===== src/rtl/pc_fetch_sequencer_if.sv =====
// Instruction-memory fetch bus between the PC sequencer and imem.
// Latency: none, plain wires.
// Backpressure: req is held with a stable addr until ack returns.
interface pc_fetch_sequencer_if;
  logic        req;
  logic [31:0] addr;
  logic        ack;

  modport master (output req, output addr, input ack);
  modport slave  (input req, input addr, output ack);
endinterface


===== src/rtl/pc_fetch_sequencer.sv =====
// PC register and fetch sequencer: issues imem fetches, arbitrates redirects (exc > jmp > br > seq).
// Latency: one instruction per cycle with back-to-back acks; if_valid/flush/misalign are registered (next cycle).
// Backpressure: stall parks the FSM in HOLD (req low); a fetch waits for ack, timing out into ERR.
// Optional feature macro PC_ALIGN_CHECK_EN: misaligned jmp/br targets become exceptions to EXC_VECTOR.
module pc_fetch_sequencer #(
  parameter logic [31:0] RESET_PC      = 32'h0000_0000,
  parameter logic [31:0] EXC_VECTOR    = 32'h0000_0180,
  parameter int          FETCH_TIMEOUT = 16
) (
  input  logic                         clk,
  input  logic                         rst_n,
  input  logic                         stall,
  input  logic                         br_taken,
  input  logic [31:0]                  br_target,
  input  logic                         jmp_en,
  input  logic [31:0]                  jmp_target,
  input  logic                         exc_en,
  pc_fetch_sequencer_if.master         imem,
  output logic [31:0]                  pc,
  output logic [31:0]                  pc_plus4,
  output logic                         if_valid,
  output logic                         flush,
  output logic                         fetch_err,
  output logic                         misalign
);

  typedef enum logic [1:0] {IDLE, FETCH, HOLD, ERR} state_t;

  // Redirect priorities; zero means "nothing pending".
  localparam logic [1:0] PRI_NONE = 2'd0;
  localparam logic [1:0] PRI_BR   = 2'd1;
  localparam logic [1:0] PRI_JMP  = 2'd2;
  localparam logic [1:0] PRI_EXC  = 2'd3;
  localparam logic [7:0] TIMER_LAST = 8'(FETCH_TIMEOUT - 1);

  state_t      state, state_nxt;
  logic [31:0] pc_nxt;
  logic [1:0]  pend_pri;
  logic [31:0] pend_tgt;
  logic [7:0]  timer, timer_nxt;
  logic        pend_clr;
  logic        ack_ok;

  logic [1:0]  req_pri;
  logic [31:0] req_tgt;
  logic        req_mis;
  logic        capture;
  logic [1:0]  eff_pri;
  logic [31:0] eff_tgt;
  logic        eff_vld;

  assign pc_plus4 = pc + 32'd4;

  // Pick this cycle's highest-priority redirect request and normalise its target.
  always_comb begin
    req_pri = PRI_NONE;
    req_tgt = 32'h0;
    req_mis = 1'b0;
    if (exc_en) begin
      req_pri = PRI_EXC;
      req_tgt = EXC_VECTOR;
    end else if (jmp_en) begin
      req_pri = PRI_JMP;
      req_tgt = jmp_target;
    end else if (br_taken) begin
      req_pri = PRI_BR;
      req_tgt = br_target;
    end
`ifdef PC_ALIGN_CHECK_EN
    if ((req_pri == PRI_JMP || req_pri == PRI_BR) && req_tgt[1:0] != 2'b00) begin
      req_pri = PRI_EXC;
      req_tgt = EXC_VECTOR;
      req_mis = 1'b1;
    end
`else
    req_tgt[1:0] = 2'b00;
`endif
  end

  // A request wins only over a strictly lower pending one; a same-cycle winner counts as already pending.
  assign capture = (state != ERR) && (req_pri > pend_pri);
  assign eff_pri = capture ? req_pri : pend_pri;
  assign eff_tgt = capture ? req_tgt : pend_tgt;
  assign eff_vld = (eff_pri != PRI_NONE);

  // State register.
  always_ff @(posedge clk or negedge rst_n) begin
    if (!rst_n) state <= IDLE;
    else        state <= state_nxt;
  end

  // Next-state and next-PC decisions.
  always_comb begin
    state_nxt = state;
    pc_nxt    = pc;
    pend_clr  = 1'b0;
    ack_ok    = 1'b0;
    timer_nxt = 8'd0;
    case (state)
      IDLE: state_nxt = FETCH;
      FETCH: begin
        if (imem.ack) begin
          // Data fetched while a redirect is outstanding belongs to a killed path.
          ack_ok = !eff_vld;
          if (eff_vld) begin
            pc_nxt   = eff_tgt;
            pend_clr = 1'b1;
          end else if (!stall) begin
            pc_nxt = pc_plus4;
          end else begin
            state_nxt = HOLD;
          end
        end else if (timer == TIMER_LAST) begin
          state_nxt = ERR;
          pend_clr  = 1'b1;
        end else begin
          timer_nxt = timer + 8'd1;
        end
      end
      HOLD: begin
        if (eff_vld) begin
          pc_nxt    = eff_tgt;
          pend_clr  = 1'b1;
          state_nxt = FETCH;
        end else if (!stall) begin
          pc_nxt    = pc_plus4;
          state_nxt = FETCH;
        end
      end
      ERR: begin
        if (exc_en) begin
          pc_nxt    = EXC_VECTOR;
          state_nxt = FETCH;
        end
      end
      default: state_nxt = IDLE;
    endcase
  end

  // State-decoded outputs: request only while fetching, error flag sticky for the whole ERR stay.
  always_comb begin
    imem.req  = (state == FETCH);
    imem.addr = pc;
    fetch_err = (state == ERR);
  end

  // PC, pending redirect, timeout timer and one-cycle pulses.
  always_ff @(posedge clk or negedge rst_n) begin
    if (!rst_n) begin
      pc       <= RESET_PC;
      pend_pri <= PRI_NONE;
      pend_tgt <= 32'h0;
      timer    <= 8'd0;
      if_valid <= 1'b0;
      flush    <= 1'b0;
    end else begin
      pc       <= pc_nxt;
      timer    <= timer_nxt;
      if_valid <= ack_ok;
      flush    <= capture;
      if (pend_clr) begin
        pend_pri <= PRI_NONE;
      end else if (capture) begin
        pend_pri <= req_pri;
        pend_tgt <= req_tgt;
      end
    end
  end

`ifdef PC_ALIGN_CHECK_EN
  // Misalign pulses alongside the flush of the converted request.
  always_ff @(posedge clk or negedge rst_n) begin
    if (!rst_n) misalign <= 1'b0;
    else        misalign <= capture & req_mis;
  end
`else
  assign misalign = 1'b0;
`endif

endmodule


===== src/flat_wrapper.sv =====
// flat-port wrapper written by rule: the top's interface ports become plain ports
module pc_fetch_sequencer_flat 
#(
  parameter logic [31:0] RESET_PC      = 32'h0000_0000,
  parameter logic [31:0] EXC_VECTOR    = 32'h0000_0180,
  parameter int          FETCH_TIMEOUT = 16
)
  (clk, rst_n, stall, br_taken, br_target, jmp_en, jmp_target, exc_en, pc, pc_plus4, if_valid, flush, fetch_err, misalign, imem_req, imem_addr, imem_ack);
  pc_fetch_sequencer_if imem_i ();
  input  logic clk;
  input  logic rst_n;
  input  logic stall;
  input  logic br_taken;
  input  logic [31:0] br_target;
  input  logic jmp_en;
  input  logic [31:0] jmp_target;
  input  logic exc_en;
  output logic [31:0] pc;
  output logic [31:0] pc_plus4;
  output logic if_valid;
  output logic flush;
  output logic fetch_err;
  output logic misalign;
  output wire logic [$bits(imem_i.req)-1:0] imem_req;
  output wire logic [$bits(imem_i.addr)-1:0] imem_addr;
  input wire logic [$bits(imem_i.ack)-1:0] imem_ack;
  assign imem_req = imem_i.req;
  assign imem_addr = imem_i.addr;
  assign imem_i.ack = imem_ack;
  pc_fetch_sequencer #(.RESET_PC(RESET_PC), .EXC_VECTOR(EXC_VECTOR), .FETCH_TIMEOUT(FETCH_TIMEOUT)) u_core (.clk(clk), .rst_n(rst_n), .stall(stall), .br_taken(br_taken), .br_target(br_target), .jmp_en(jmp_en), .jmp_target(jmp_target), .exc_en(exc_en), .imem(imem_i), .pc(pc), .pc_plus4(pc_plus4), .if_valid(if_valid), .flush(flush), .fetch_err(fetch_err), .misalign(misalign));
endmodule

===== config.mk =====
export PLATFORM = asap7
export DESIGN_NAME = pc_fetch_sequencer_flat
export DESIGN_NICKNAME = d
export VERILOG_FILES = /design/src/rtl/pc_fetch_sequencer_if.sv /design/src/rtl/pc_fetch_sequencer.sv /design/src/flat_wrapper.sv
export SDC_FILE = /design/constraint.sdc
export NUM_CORES = 1
export LEC_CHECK = 0
export ABC_CLOCK_PERIOD_IN_PS = 720
export BUFFER_PORTS_ARGS = -buffer_cell BUFx4_ASAP7_75t_R
export CAP_MARGIN = 10
export CORE_MARGIN = 2.5
export CORE_UTILIZATION = 45
export CORNER = BC
export CTS_CLUSTER_DIAMETER = 10
export CTS_CLUSTER_SIZE = 25
export DETAILED_ROUTE_END_ITERATION = 12
export GPL_TIMING_DRIVEN = 0
export PLACE_DENSITY = 0.71
export REMOVE_ABC_BUFFERS = 1
export SLEW_MARGIN = 0
export SYNTH_ARGS = -nofsm -noshare
export SYNTH_HDL_FRONTEND = slang
export SYNTH_SLANG_ARGS = --single-unit
export TNS_END_PERCENT = 50

===== constraint.sdc =====
# times in ps, capacitances in fF
create_clock -name clk -period 720 [get_ports clk]
set_clock_uncertainty 20 [all_clocks]
set_input_delay 0 -clock clk [delete_from_list [all_inputs] [get_ports clk]]
set_output_delay 0 -clock clk [all_outputs]
set_load 5 [all_outputs]

== Word level (Yosys, flattened, before mapping) ==
Cells that the tools add are included.

* $add $sub $neg: 2
* Order comparisons: 1
* Equality and inequality tests: 11
* Mux-type cells: 31
* Reductions and logical operators: 7

{| class="wikitable"
|+ Operators by type and width
! kind !! count
|-
| $mux W32 || 8
|-
| $pmux W32 S3 || 1
|-
| $add A32 B3 Y32 const B || 1
|-
| $mux W8 || 3
|-
| $mux W2 || 11
|-
| $add A8 B1 Y8 const B || 1
|-
| $eq A8 B4 Y1 const B || 1
|-
| $pmux W2 S4 || 1
|-
| $mux W1 || 6
|-
| $ne A3 B3 Y1 const B || 2
|-
| $reduce_and A5 Y1 || 1
|-
| $eq A2 B2 Y1 const B || 2
|-
| $ne A2 B2 Y1 const B || 2
|-
| $ne A3 B1 Y1 const B || 1
|-
| $ne A3 B2 Y1 const B || 1
|-
| $reduce_and A3 Y1 || 1
|-
| $reduce_bool A3 Y1 || 1
|-
| $eq A2 B1 Y1 const B || 1
|-
| $gt A2 B2 Y1 || 1
|-
| $logic_not A2 Y1 || 1
|-
| $ne A2 B1 Y1 const B || 1
|-
| $pmux W1 S2 || 1
|-
| $reduce_bool A2 Y1 || 1
|-
| $logic_and A1 B1 Y1 || 1
|-
| $logic_not A1 Y1 || 1
|}

* Flip-flop bits (word level): 78
* Bits of input ports: 71

== Logic depth before layout (Yosys ltp) ==
Gate-level depths: netlist of the first run.

* Depth after elaboration: 11
* Mapped depth: 10
* Mapped depth without buffers: 7

== Least setup slack after synthesis of the first run ==
Ideal clock, no wire load.

* Path kind: register -> register
* Start: register u_core.pc[2], in the netlist u_core.imem.addr[2]
* End: register u_core.pc[31], in the netlist u_core.imem.addr[31]
* Setup time: 6.0 ps
* Arrival time: 282.3 ps
* Data required time: 694.0 ps
* Path slack: 411.7 ps
* Stages on the path, launching flop included: 8
* Period minus slack after synthesis: 308.3 ps
* Cells stage by stage: DFFASRHQNx1 -> OR5x1 -> BUFx3 -> OR4x2 -> OR3x2 -> OR4x1 -> XNOR2x1 -> AO222x2

* Longest elaborated chain between the ends: 5

{| class="wikitable"
|+ Ends and longest elaborated chain
! item !! line !! RTL
|-
| start: declaration || pc_fetch_sequencer.sv:19 || <nowiki>output logic [31:0] pc,</nowiki>
|-
| start signal: assignment || pc_fetch_sequencer.sv:157 || <nowiki>pc <= pc_nxt;</nowiki>
|-
| $add A32 B3 Y32 (*) || pc_fetch_sequencer.sv:52 || <nowiki>assign pc_plus4 = pc + 32'd4;</nowiki>
|-
| named net pc_plus4[31] || flat_wrapper.sv:19 || <nowiki>output logic [31:0] pc_plus4;</nowiki>
|-
| $mux W32 (*) || pc_fetch_sequencer.sv:108, pc_fetch_sequencer.sv:125 ||
|-
| $mux W32 (*) || pc_fetch_sequencer.sv:121 || <nowiki>if (eff_vld) begin</nowiki>
|-
| $mux W32 || pc_fetch_sequencer.sv:102 || <nowiki>if (imem.ack) begin</nowiki>
|-
| $pmux W32 S3 (*) || pc_fetch_sequencer.sv:99 || <nowiki>case (state)</nowiki>
|}

Mark *: on every way through the listed nets, which the timed path passes. The rest lies on a longest branch. The select of a mux whose other input is x is not followed.
A chain may end at the register's enable or synchronous reset.

== Final worst setup path of the first run ==
* Start: register u_core.state[1]
* End: register u_core.pend_tgt[22]

* Longest elaborated chain between the ends: 7
* Elaborated cells between the ends (all ways): 10
* Classes of those cells: 3 x eq/ne; 5 x mux; 2 x reduce/logical

{| class="wikitable"
|+ Ends and longest elaborated chain
! item !! line !! RTL
|-
| start: declaration || pc_fetch_sequencer.sv:36 || <nowiki>state_t state, state_nxt;</nowiki>
|-
| start signal: assignment || pc_fetch_sequencer.sv:89 || <nowiki>else state <= state_nxt;</nowiki>
|-
| $ne A2 B2 Y1 || pc_fetch_sequencer.sv:81 || <nowiki>assign capture = (state != ERR) && (req_pri > pend_pri);</nowiki>
|-
| $logic_and A1 B1 Y1 || pc_fetch_sequencer.sv:81 ||
|-
| $mux W2 || pc_fetch_sequencer.sv:82 || <nowiki>assign eff_pri = capture ? req_pri : pend_pri;</nowiki>
|-
| $reduce_bool A2 Y1 || pc_fetch_sequencer.sv:84 || <nowiki>assign eff_vld = (eff_pri != PRI_NONE);</nowiki>
|-
| $mux W1 || pc_fetch_sequencer.sv:105, pc_fetch_sequencer.sv:121 ||
|-
| $mux W1 || pc_fetch_sequencer.sv:102 ||
|-
| $pmux W1 S2 || pc_fetch_sequencer.sv:99 ||
|-
| end signal: assignment || pc_fetch_sequencer.sv:165 || <nowiki>pend_tgt <= req_tgt;</nowiki>
|-
| end: declaration || pc_fetch_sequencer.sv:39 || <nowiki>logic [31:0] pend_tgt;</nowiki>
|}

Several ways; a longest one is shown, not always the timed one.

==> impl_results.md, run 1 <==
- I/O Pins: 172
- Seq cells post-synth: 78
- Slew Limit Fails: 0
- PD cells: 7540 mW/mm2
- Worst R2R Start: u_core.state[1]$_DFFE_PN0P_
- WP data required: about 730 ps
- H-tree depth: 3
- Hold path cells: 6
- Reg clk slew, reported paths: 19 ps
- CTS Root Cell: BUFx4
- Crit path launch type: register
- Period utilization: between 50% and 60%
- Clock Sinks: 78
- Num CTS Buffers: 9
- HP Start: jmp_target[3]
- Sequential area share after synthesis: 38.1%
- Worst path max stage delay: 68 ps
- Reg2reg path depth: 9
- Leakage: 56.4 nW
- Worst Path Arrival: 436 ps
- Synth Flop Type: DFFASRHQNx1
- Final setup viols: 0
- DRT iter0 DRCs: ~160
- Placed Area: 95.4 um2
- Critical Path Fanout Max: 28
- Area contributors post-synth: DFFASRHQNx1, BUFx2, AO21x1, AO22x1, OA21x2
- GPL Wtd Cong: between 0.5 and 0.6
- CP endpoint kind: register
- Total Routing Usage GR: 8.39%
- Syn_area_per_cell: 0.133 um2
- Reg2reg setup slack: 298 ps
- WL M4: 322 um
- Worst vdd ir: 0.00170 V
- Crit path kind: register to register
- Number of global-route vias before repair: 6468
- Slew @ Worst Pin: 190 ps
- DPL Wire Length: ~1.6 mm
- Max Clock Freq: 2.37 GHz
- Post-synthesis cell type count: 35
- Detail Route Antenna Nets: 0
- Worst r2r dst: u_core.pend_tgt[22]$_DFFE_PN0N_
- DRC violations left: 0
- Final Non-Filler Cells: 987
- Placed instance count: approximately 850
- Vias: 7001
- Slowest-stage cell, CP: AND3x1
- Die height: 18.1 um
- Most frequent cell on the critical path: BUFx2
- Antenna cell count: 0
- Fin crit period: 422 ps
- Initial DRT Pass Iterations: 4
- Setup TNS: 0 ps
- First-pass GRT wire length: ~3.5 mm
- Routed length on M2: about 790 um
- Full die area: 328 um2
- MaxCap Viol Count: 0
- Post-route cell area: 107 um2
- Mapped cell area: 77.5 um2
- Highest routed metal layer: M5
- Count of yosys warnings during synthesis: 1
- Gr ovfl total: 0
- Row cnt: 47
- Port Buffers: 166
- Total power: approximately 0.8 mW
- Setup bufs post-CTS: 0
- Final hold violations: 0
- Top-area cell type share of the netlist area: 38.1%
- Die X: between 15 and 20 um
- Fraction of registers with async set/reset: 100%
- Max-slew headroom: approximately two fifths
- Core Region: 166 um2
- Max Root-Sink Buffers: 2
- Worst min path class: input pin to register
- WHS Endpoint: u_core.imem.addr[3]$_DFFE_PN0P_
- Syn Inst Count: 583
- Status: finished clean
- Area Growth Syn to Fin: 38.0%
- Largest net degree at the start of global routing: 79
- Final wirelength: roughly 2.3 mm
- M3 WL: roughly 1.1 mm
- TritonCTS clock tree: built
- Yosys top cell by area: DFFASRHQNx1
- Initial Utilization: a little under half
- Later-pin clock latency in the skew report: 48 ps
- RSZ-0062 raised after global routing: no
- Wirelength per Cell: approximately 2.4 um
- Cell chain of the critical path: OR2x2 > AO21x1 > AND3x1 > AO21x2 > BUFx16f > OR3x1 > BUFx2 > OAI21x1 > BUFx2
- Via density: 7.09
- Nets@finish: 959
- Fraction of layout cells with a size suffix above 1: a little under half
[cell type report]
cell class / count / area [um2]
sequential: 78 / 29.6
fill: 926 / 58.8
inverter: 66 / 2.89
multi-input combinational: 362 / 39.5
clock inverter: 1 / 0.0729
tie: 79 / 3.46
clock buffer: 15 / 2.00
tap: 94 / 2.74
timing repair buffer: 292 / 26.8
[Yosys cell counts, types with 2 or more instances]
cell / instances
AND2x2: 23
AND3x1: 10
AND4x1: 22
AO21x1: 47
AO221x1: 11
AO222x2: 6
AO22x1: 27
AOI211x1: 2
AOI21x1: 8
AOI22x1: 4
BUFx2: 72
BUFx3: 3
DFFASRHQNx1: 78
INVx1: 66
NAND2x1: 38
NOR2x1: 7
OA211x2: 12
OA21x2: 33
OA22x2: 2
OAI21x1: 23
OAI22x1: 10
OR2x2: 11
OR3x1: 24
OR4x1: 9
OR5x1: 2
XNOR2x2: 21
XOR2x2: 4
[cells by family after synthesis]
group | share of synthesized area [%]
buffers and inverters | 10.8
XOR/XNOR | 5.40
AND/OR/NAND/NOR | 17.8
flip-flops | 38.1
other | 0.113
AO/OA/AOI/OAI | 27.7
[metrics by stage]
stage	hold WS (ps)	util (%)	setup WS, ps
3_3_place_gp	-1.39	57.3	244
3_5_place_dp	-1.32	57.5	282
6_report	1.87	64.5	298
2_1_floorplan	-36.9	-	314
4_1_cts	0.0944	64.1	286
5_1_grt	0.346	64.5	288
[placed cells by master, fill, tap and decap left out, types with 2 or more instances in the layout]
master       instances
AO222x2              6
OA211x2             12
BUFx4              175
OR5x1                2
AO21x1              46
OA22x2               2
OR2x2               11
OR3x1               24
OAI22x1             10
AND3x1              10
AO22x1              27
XOR2x2               4
OAI21x1             23
NOR2x1               7
AO221x1             11
XNOR2x2             21
INVx1               66
DFFASRHQNx1         78
BUFx2              124
OA21x2              33
AOI22x1              4
NAND2x1             38
AOI211x1             2
BUFx12               4
AND4x1              22
AND2x2              23
TIEHIx1             78
AOI21x1              8
OR4x1                9
[routing by layer]
| metal | up-vias | GRT usage, % |
|---|---|---|
| M1 | 2533 | - |
| M2 | 3757 | 17.8 |
| M3 | 598 | 16.4 |
| M4 | 113 | 3.89 |
| M5 | 0 | 2.92 |
| M6 | 0 | 0 |
| M7 | - | 0 |
[state kept, by name (all words and copies together) (netlist names)]
signal,flops
u_core.imem.addr,32
u_core.pend_tgt,32
u_core.timer,8
u_core.pend_pri,2
u_core.state,2
u_core.flush,1
u_core.if_valid,1
[critical path: cells and delay by family, from the launching register on]
kind | cells | cell delay [ps]
DFF | 1 | 62
and+or+nand+nor | 3 | 125
AOI/OAI and AO/OA | 3 | 124
buffers and inverters | 3 | 64
[report_power, final]
group / internal, mW / leakage, nW / total (mW) / switching [mW]
Clock: 0.0713 / 1.73 / 0.129 / 0.0579
Sequential: 0.184 / 8.75 / 0.223 / 0.0390
Combinational: 0.218 / 45.9 / 0.454 / 0.236
Total: 0.473 / 56.4 / 0.806 / 0.333
[how the worst max path moves through the flow]
stage / from / endpoint / depth (start not counted)
floorplan: u_core.state[1]$_DFFE_PN0P_ / u_core.pend_tgt[7]$_DFFE_PN0N_ / 6
global placement: u_core.state[1]$_DFFE_PN0P_ / u_core.pend_tgt[29]$_DFFE_PN0N_ / 5
detailed placement: jmp_en / u_core.imem.addr[13]$_DFFE_PN0P_ / 8
CTS: u_core.pend_pri[1]$_DFF_PN0_ / u_core.pend_tgt[22]$_DFFE_PN0N_ / 6
global route: u_core.state[1]$_DFFE_PN0P_ / u_core.pend_tgt[22]$_DFFE_PN0N_ / 9
finish: u_core.state[1]$_DFFE_PN0P_ / u_core.pend_tgt[22]$_DFFE_PN0N_ / 9
[repair_timing]
item	CTS	global route
endpoints found under the setup margin	0	0
endpoints found under the hold margin	153	6
hold buffers	121	2
No activity file was read; power rests on OpenSTA's default activity.
==> run 2, diff against run 1 <==
ABC_AREA = 1   (was not set)
ABC_CLOCK_PERIOD_IN_PS = 410   (was 720)
PLACE_DENSITY = 0.7   (was 0.71)
clock period = 410 ps   (was 720 ps; I/O delays follow)
==> run 2 against run 1 <==
Non-clock buffer count down 7. Area after synthesis increased by 14%. Flip-flop and latch count unchanged. Sequential power grew 120%. Clock power up 61%. Count of clock-buffer cells in the layout decreased by 1. Sequential share of layout area decreased by 2.6 points. Critical endpoint is now u_core.state[0]$_DFFE_PN0P_.
==> impl_results.md, run 2 <==
- Slowest-stage cell, CP: DFFASRHQNx1
- RSZ-0062 raised after global routing: no
- Worst vdd ir: 0.00552 V (+220%)
- Worst Path Arrival: 409 ps (-27 ps)
- Syn_area_per_cell: 0.124 um2 (-6.4%)
- Initial Utilization: 46.0% (-0.77 points)
- Number of global-route vias before repair: 6787 (+4.9%)
- Crit path launch type: register
- Crit path kind: register to register
- Fin crit period: 392 ps (-29.1 ps)
- Placed instance count: 989 (+17%)
- DPL Wire Length: 1.70 mm (+3.5%)
- Fill count: 1108 (+20%)
- Status: finished clean
- Fraction of registers with async set/reset: 100% (unchanged)
- Max-slew headroom: 29.2% (-12 points)
- Most frequent cells in the layout: BUFx4, BUFx2, NAND2x1, INVx1, NOR2x1
- Max Root-Sink Buffers: 2 (unchanged)
- Setup TNS: 0 ps (unchanged)
- I/O Pins: 172 (unchanged)
- Die height: 19.0 um (+4.8%)
- Top-count cell post-synth: NAND2x1
- Later-pin clock latency in the skew report: 49 ps (about the same)
- Slew @ Worst Pin: 227 ps (+36.8 ps)
- Full die area: 361 um2 (+9.9%)
- H-tree depth: 3 (unchanged)
- Final wirelength: 2.41 mm (+3.2%)
- Period utilization: 95.7% (+37 points)
- Final hold violations: 0 (unchanged)
- Port Buffers: 166 (unchanged)
- Commonest non-fill, non-tap cell in the layout: BUFx4
- PD cells: 19500 mW/mm2 (+160%)
- Area Growth Syn to Fin: 33.7%
- Top-area cell type share of the netlist area: 33.5% (-4.6 points)
- Leakage: 63.9 nW (+13%)
- Worst path top cell family by delay: simple AND/OR/NAND/NOR gates
- Nets@finish: 1087 (+13%)
- Critical Path Fanout Max: 19 (-32%)
- Row cnt: 51 (+8.5%)
- Antenna cell count: 0 (unchanged)
- Core Region: 192 um2 (+16%)
- TritonCTS clock tree: built
- Fraction of layout cells with a size suffix above 1: 38.4% (-9.0 points)
- Detail Route Antenna Nets: 0 (unchanged)
- Reg clk slew, reported paths: 18 ps (about the same)
- Sequential area share after synthesis: 33.5% (-4.6 points)
- Final setup viols: 0 (unchanged)
- Clock Sinks: 78 (unchanged)
- Total Routing Usage GR: 7.80% (-0.59 points)
- Worst setup margin: 17.6 ps (-281 ps)
- Post-synthesis cell type count: 30 (-14%)
- CTS Root Cell: BUFx4
- Via density: 6.44 (-9.2%)
- Post-layout util: 61.4% (-3.1 points)
- WP data required: 427 ps (-308 ps)
- Synth Flop Type: DFFASRHQNx1
- Setup bufs post-CTS: 0 (unchanged)
- Slew Limit Fails: 0 (unchanged)
- Count of yosys warnings during synthesis: 1 (unchanged)
- Worst slack at placement: -27.0 ps (-309 ps)
- Yosys top cell by area: DFFASRHQNx1
- Seq cells post-synth: 78 (unchanged)
- Worst min path class: input pin to async pin
- CP endpoint kind: register
- MaxCap Viol Count: 0 (unchanged)
- Initial DRT Pass Iterations: 4 (unchanged)
- Cell chain of the critical path: NOR2x2 > AOI21x1 > NAND2x2 > OAI21x1 > NOR2x2 > NAND2x1 > NOR2x1 > INVx1 > AOI21x1 > INVx1
- Post-synth top cells: NAND2x1, INVx1, NOR2x1
- DRT iter0 DRCs: 98 (-38%)
- Max Clock Freq: 2.55 GHz (+7.4%)
- Die X: 19.0 um (+4.8%)
- Largest net degree at the start of global routing: 79 (unchanged)
- Reg2reg setup slack: 18 ps (-281 ps)
- Syn Inst Count: 709 (+22%)
- Worst path max stage delay: 59 ps (-9 ps)
- Wirelength per Cell: 2.15 um (-9.3%)
- Vias: 7231 (+3.3%)
- GPL Wtd Cong: 0.528 (-6.1%)
- Final Non-Filler Cells: 1123 (+14%)
- Area contributors post-synth: DFFASRHQNx1, NAND2x1, NOR2x1, OAI21x1, AOI21x1
- DRC violations left: 0 (unchanged)
- Gr ovfl total: 0 (unchanged)
- Mapped cell area: 88.2 um2 (+14%)
- Worst hold margin: 1.10 ps (-0.762 ps)
- First-pass GRT wire length: 3.62 mm (+2.9%)
- Num CTS Buffers: 9 (unchanged)
- Buf/Inv on CP: 2 (-1)
## run 2: cell types whose count changed in the layout (fill, tap and decap cells not counted), moves of 24 or more
| cell | previous run | this run |
|---|---|---|
| AOI21x1 | 8 | 48 |
| INVx1 | 66 | 94 |
| NAND2x1 | 38 | 105 |
| NOR2x1 | 7 | 81 |
| OAI21x1 | 23 | 55 |
| OR3x1 | 24 | 0 |
## run 2: repair_timing
action | CTS | global route
hold buffers | 112 | 2
endpoints found under the setup margin | 29 | 6
endpoints found under the hold margin | 152 | 4
cloned | 1 | 3
pin swaps | 1 | 3
## run 2: area by class of cell
| type | instances | area (um2) | area share (%) |
|---|---|---|---|
| well taps | 102 | 2.97 | 2.52 |
| repair buffers | 285 | 26.6 | 22.5 |
| tie cells | 79 | 3.46 | 2.93 |
| inverters | 98 | 4.34 | 3.69 |
| clock inverters | 2 | 0.146 | 0.124 |
| clock buffers | 14 | 1.71 | 1.45 |
| flip-flops and latches | 78 | 29.6 | 25.1 |
| multi-input cells | 465 | 49.1 | 41.7 |
## run 2: power breakdown
group / leakage, nW / internal (mW) / switching [mW]
combinational: 54.0 / 0.631 / 0.969
sequential: 8.40 / 0.395 / 0.0901
clock: 1.48 / 0.105 / 0.103
total: 63.9 / 1.13 / 1.16
## run 2: worst register-to-register path, delay by kind of cell (launching register included)
kind                   cells  stage delay [ps]
AND/OR/NAND/NOR            5              162
flip-flops                 1               59
AO/OA/AOI/OAI              3              123
buffers and inverters      2               17
## run 2: through the flow
| stage | area, um2 | power, mW |
|---|---|---|
| after CTS | 117 | 2.29 |
| after global routing | 118 | 2.38 |
| after global placement | 106 | 2.01 |
| after floorplan | 86.0 | 1.63 |
| after detailed placement | 107 | 2.03 |
| final | 118 | 2.29 |
## run 2: worst paths after layout
path,startpoint,end,cells past startpoint
max in group asynchronous,rst_n,u_core.pend_tgt[31]$_DFFE_PN0N_,7
worst min-delay path,rst_n,u_core.pend_tgt[12]$_DFFE_PN0N_,7
min in group clk,jmp_target[24],u_core.pend_tgt[24]$_DFFE_PN0N_,8
worst max-delay path,u_core.state[0]$_DFFE_PN0P_,u_core.state[0]$_DFFE_PN0P_,10
worst min register to register,u_core.pend_tgt[1]$_DFFE_PN0N_,u_core.pend_tgt[1]$_DFFE_PN0N_,1
worst max register to register,u_core.state[0]$_DFFE_PN0P_,u_core.state[0]$_DFFE_PN0P_,10
## run 2: cell families after synthesis
family / after synthesis / share of synthesized area (%)
other: 2 / 0.0992
flip-flops: 78 / 33.5
AO/OA/AOI/OAI: 193 / 25.3
AND/OR/NAND/NOR: 246 / 25.9
XOR/XNOR: 22 / 4.00
buffers and inverters: 168 / 11.2
## run 2: layer usage
| metal | routed length, um | part of all wire (%) | track usage [%] |
|---|---|---|---|
| M2 | 878 | 36 | 16.5 |
| M3 | 1150 | 48 | 15.6 |
| M4 | 257 | 11 | 3.46 |
| M5 | 126 | 5.2 | 2.45 |
| M6 | 0 | 0 | 0 |
| M7 | 0 | 0 | 0 |
==> run 3, diff against run 2 <==
--- a/config.mk
+++ b/config.mk
@@ -20,2 +20,4 @@
 export REMOVE_ABC_BUFFERS = 1
+export SETUP_SLACK_MARGIN = 40.0
+export SKIP_LAST_GASP = 1
 export SLEW_MARGIN = 0
==> constraint.sdc (replaced) <==
# times in ps, capacitances in fF
create_clock -name clk -period 410 [get_ports clk]
set_clock_uncertainty 20 [all_clocks]
set_input_delay 20.5 -clock clk [delete_from_list [all_inputs] [get_ports clk]]
set_output_delay 20.5 -clock clk [all_outputs]
set_load 5 [all_outputs]
==> run 3 against run 2 <==
Clock power barely moved. Via count fell by 5.1%. First-iteration DRC count fell by 41%. Cell area fell by 5.1%.
==> impl_results.md, run 3 (synthesized netlist as in run 2, its figures left out) <==
- Most frequent cells in the layout: BUFx4, NAND2x1, INVx1, NOR2x1
- Clock Power Share: 9.2% (about the same)
- Wirelength per Cell: 2.24 um (+4.6%)
- Sw Share: 50.9% (+0.26 points)
- Nets@finish: 1007 (-7.4%)
- Full die area: 361 um2 (unchanged)
- Final wirelength: 2.34 mm (-2.8%)
- Fill count: 1114 (+0.54%)
- Initial DRT Pass Iterations: 2 (-2)
- Total Routing Usage GR: 7.69% (-0.11 points)
- Antenna cell count: 0 (unchanged)
- GPL Wtd Cong: 0.528 (unchanged)
- Fin crit period: 358 ps (-34.6 ps)
- Switching Power: 1.14 mW (-1.5%)
- Area Growth Syn to Fin: 26.9%
- Die height: 19.0 um (unchanged)
- CP endpoint kind: register
- Cell-internal power: 1.10 mW (-2.5%)
- Worst hold margin: 2.21 ps (+1.11 ps)
- Worst path max stage delay: 63 ps (+4 ps)
- Number of global-route vias before repair: 6477 (-4.6%)
- Hold path cells: 5
- Worst min path class: input pin to register
- RSZ-0062 raised after global routing: no
- Crit path kind: register to register
- Max Root-Sink Buffers: 2 (unchanged)
- Worst vdd ir: 0.00484 V (-12%)
- Via density: 6.58 (+2.2%)
- DPL Wire Length: 1.70 mm (unchanged)
- Initial Utilization: 46.0% (unchanged)
- Later-pin clock latency in the skew report: 48 ps (about the same)
- WHS Endpoint: u_core.pend_tgt[31]$_DFFE_PN0N_
- Worst R2R Start: u_core.pend_pri[1]$_DFF_PN0_
- CTS Root Cell: BUFx4
- Placed Area: 107 um2 (unchanged)
- Slew Limit Fails: 0 (unchanged)
- Total power: 2.25 mW (-2.0%)
- Port Buffers: 166 (unchanged)
- Worst Path Arrival: 371 ps (-38 ps)
- WP data required: 423 ps (-4 ps)
- Most frequent cell on the critical path: OAI21x1
- Commonest non-fill, non-tap cell in the layout: BUFx4
- Final setup viols: 0 (unchanged)
- HP Start: br_target[31]
- Vias: 6862 (-5.1%)
- Reg clk slew, reported paths: 18 ps (about the same)
- First-pass GRT wire length: 3.54 mm (-2.2%)
- H-tree depth: 3 (unchanged)
- Cell chain of the critical path: OAI21x1 > OAI21x1 > NAND2x2 > OAI21x1 > NOR2x1 > AND2x2 > AOI21x1 > OAI21x1
- Reg2reg setup slack: 52 ps (+35 ps)
- TritonCTS clock tree: built
- Period utilization: 87.3% (-8.4 points)
- Max-slew headroom: 28.7% (-0.52 points)
- Max Clock Freq: 2.79 GHz (+9.7%)
- Fraction of layout cells with a size suffix above 1: 33.2% (-5.2 points)
- Logic gate share of total power: 69.2% (-0.6 points)
- Worst path top cell family by delay: simple AND/OR/NAND/NOR gates
- Slew @ Worst Pin: 228 ps (+1.68 ps)
- Largest net degree at the start of global routing: 59 (-25%)
- Post-route cell area: 112 um2 (-5.1%)
- Sequential share of power: 21.6% (+0.4 points)
- Die X: 19.0 um (unchanged)
- MaxCap Viol Count: 0 (unchanged)
- Critical Path Fanout Max: 19 (unchanged)
- Gr ovfl total: 0 (unchanged)
- Detail Route Antenna Nets: 0 (unchanged)
- Buf/Inv on CP: 0 (-2)
- Row cnt: 51 (unchanged)
- DRC violations left: 0 (unchanged)
- DRT iter0 DRCs: 58 (-41%)
- Num CTS Buffers: 9 (unchanged)
- I/O Pins: 172 (unchanged)
- Final hold violations: 0 (unchanged)
- PD cells: 20100 mW/mm2 (+3.2%)
- Leakage: 59.9 nW (-6.2%)
- Crit path launch type: register
- Reg2reg path depth: 8 (-2)
- Core Region: 192 um2 (unchanged)
- Clock Sinks: 78 (unchanged)
- Status: finished clean
- Critical Path Stages: 8 (-2)
- Slowest-stage cell, CP: NOR2x1
- Worst r2r dst: u_core.imem.addr[6]$_DFFE_PN0P_
-- run 3: how the worst max path moves through the flow --
stage                                 endpoint  slack [ps]                          from
2_1_floorplan  u_core.pend_tgt[12]$_DFFE_PN0N_         -60   u_core.state[0]$_DFFE_PN0P_
3_3_place_gp   u_core.pend_tgt[27]$_DFFE_PN0N_        -125   u_core.state[0]$_DFFE_PN0P_
3_5_place_dp       u_core.state[0]$_DFFE_PN0P_         -34                        jmp_en
4_1_cts            u_core.state[0]$_DFFE_PN0P_          47   u_core.state[0]$_DFFE_PN0P_
5_1_grt        u_core.imem.addr[6]$_DFFE_PN0P_          42  u_core.pend_pri[1]$_DFF_PN0_
6_report       u_core.imem.addr[6]$_DFFE_PN0P_          52  u_core.pend_pri[1]$_DFF_PN0_
-- run 3: cell type report --
class	instances	area [um2]	share of cell area (%)
Clock buffer	14	1.71	1.52
Clock inverter	2	0.146	0.130
Inverter	98	4.34	3.88
Multi-Input combinational cell	464	49.0	43.8
Sequential cell	78	29.6	26.4
Tap cell	102	2.97	2.66
Tie cell	79	3.46	3.09
Timing Repair Buffer	206	20.7	18.5
-- run 3: timing repair --
item / 4_1_cts / 5_1_grt
pin swaps: 2 / 2
gates resized for setup: 1 / 0
hold buffers: 32 / 0
hold endpoints to repair: 96 / 0
gates cloned: 2 / 1
setup endpoints to repair: 37 / 4
setup buffers: 2 / 1
-- run 3: worst reg2reg max path: stages (launching register included) --
cell         delay, ps
DFFASRHQNx1         57
OAI21x1             13
OAI21x1             43
NAND2x2             62
OAI21x1             38
NOR2x1              65
AND2x2              27
AOI21x1              8
OAI21x1             11
-- run 3: through the flow --
step | TNS (ps) | instances | utilization, % | setup WS [ps]
floorplan | -1528 | 716 | - | -60.0
global placement | -3903 | 984 | 55.2 | -125
detailed placement | -399 | 989 | 55.9 | -34.0
CTS | 0 | 1041 | 58.2 | 46.7
global route | 0 | 1043 | 58.3 | 41.7
finish | 0 | 1043 | 58.3 | 52.2
-- run 3: metal layers --
metal / up-vias / global-route usage [%] / wire [um]
M5: 0 / 2.29 / 114
M6: 0 / 0 / 0
M3: 417 / 15.2 / 1100
M1: 2606 / - / -
M7: - / 0 / 0
M4: 100 / 3.86 / 282
M2: 3739 / 16.2 / 844
-- run 3: power groups by stage --
stage                     registers [mW]  clock network, mW  logic, mW
after floorplan                    0.486                  0       1.15
after global placement             0.491                  0       1.52
after detailed placement           0.493                  0       1.53
after CTS                          0.485              0.209       1.56
after global routing               0.492              0.218       1.62
final                              0.485              0.207       1.56
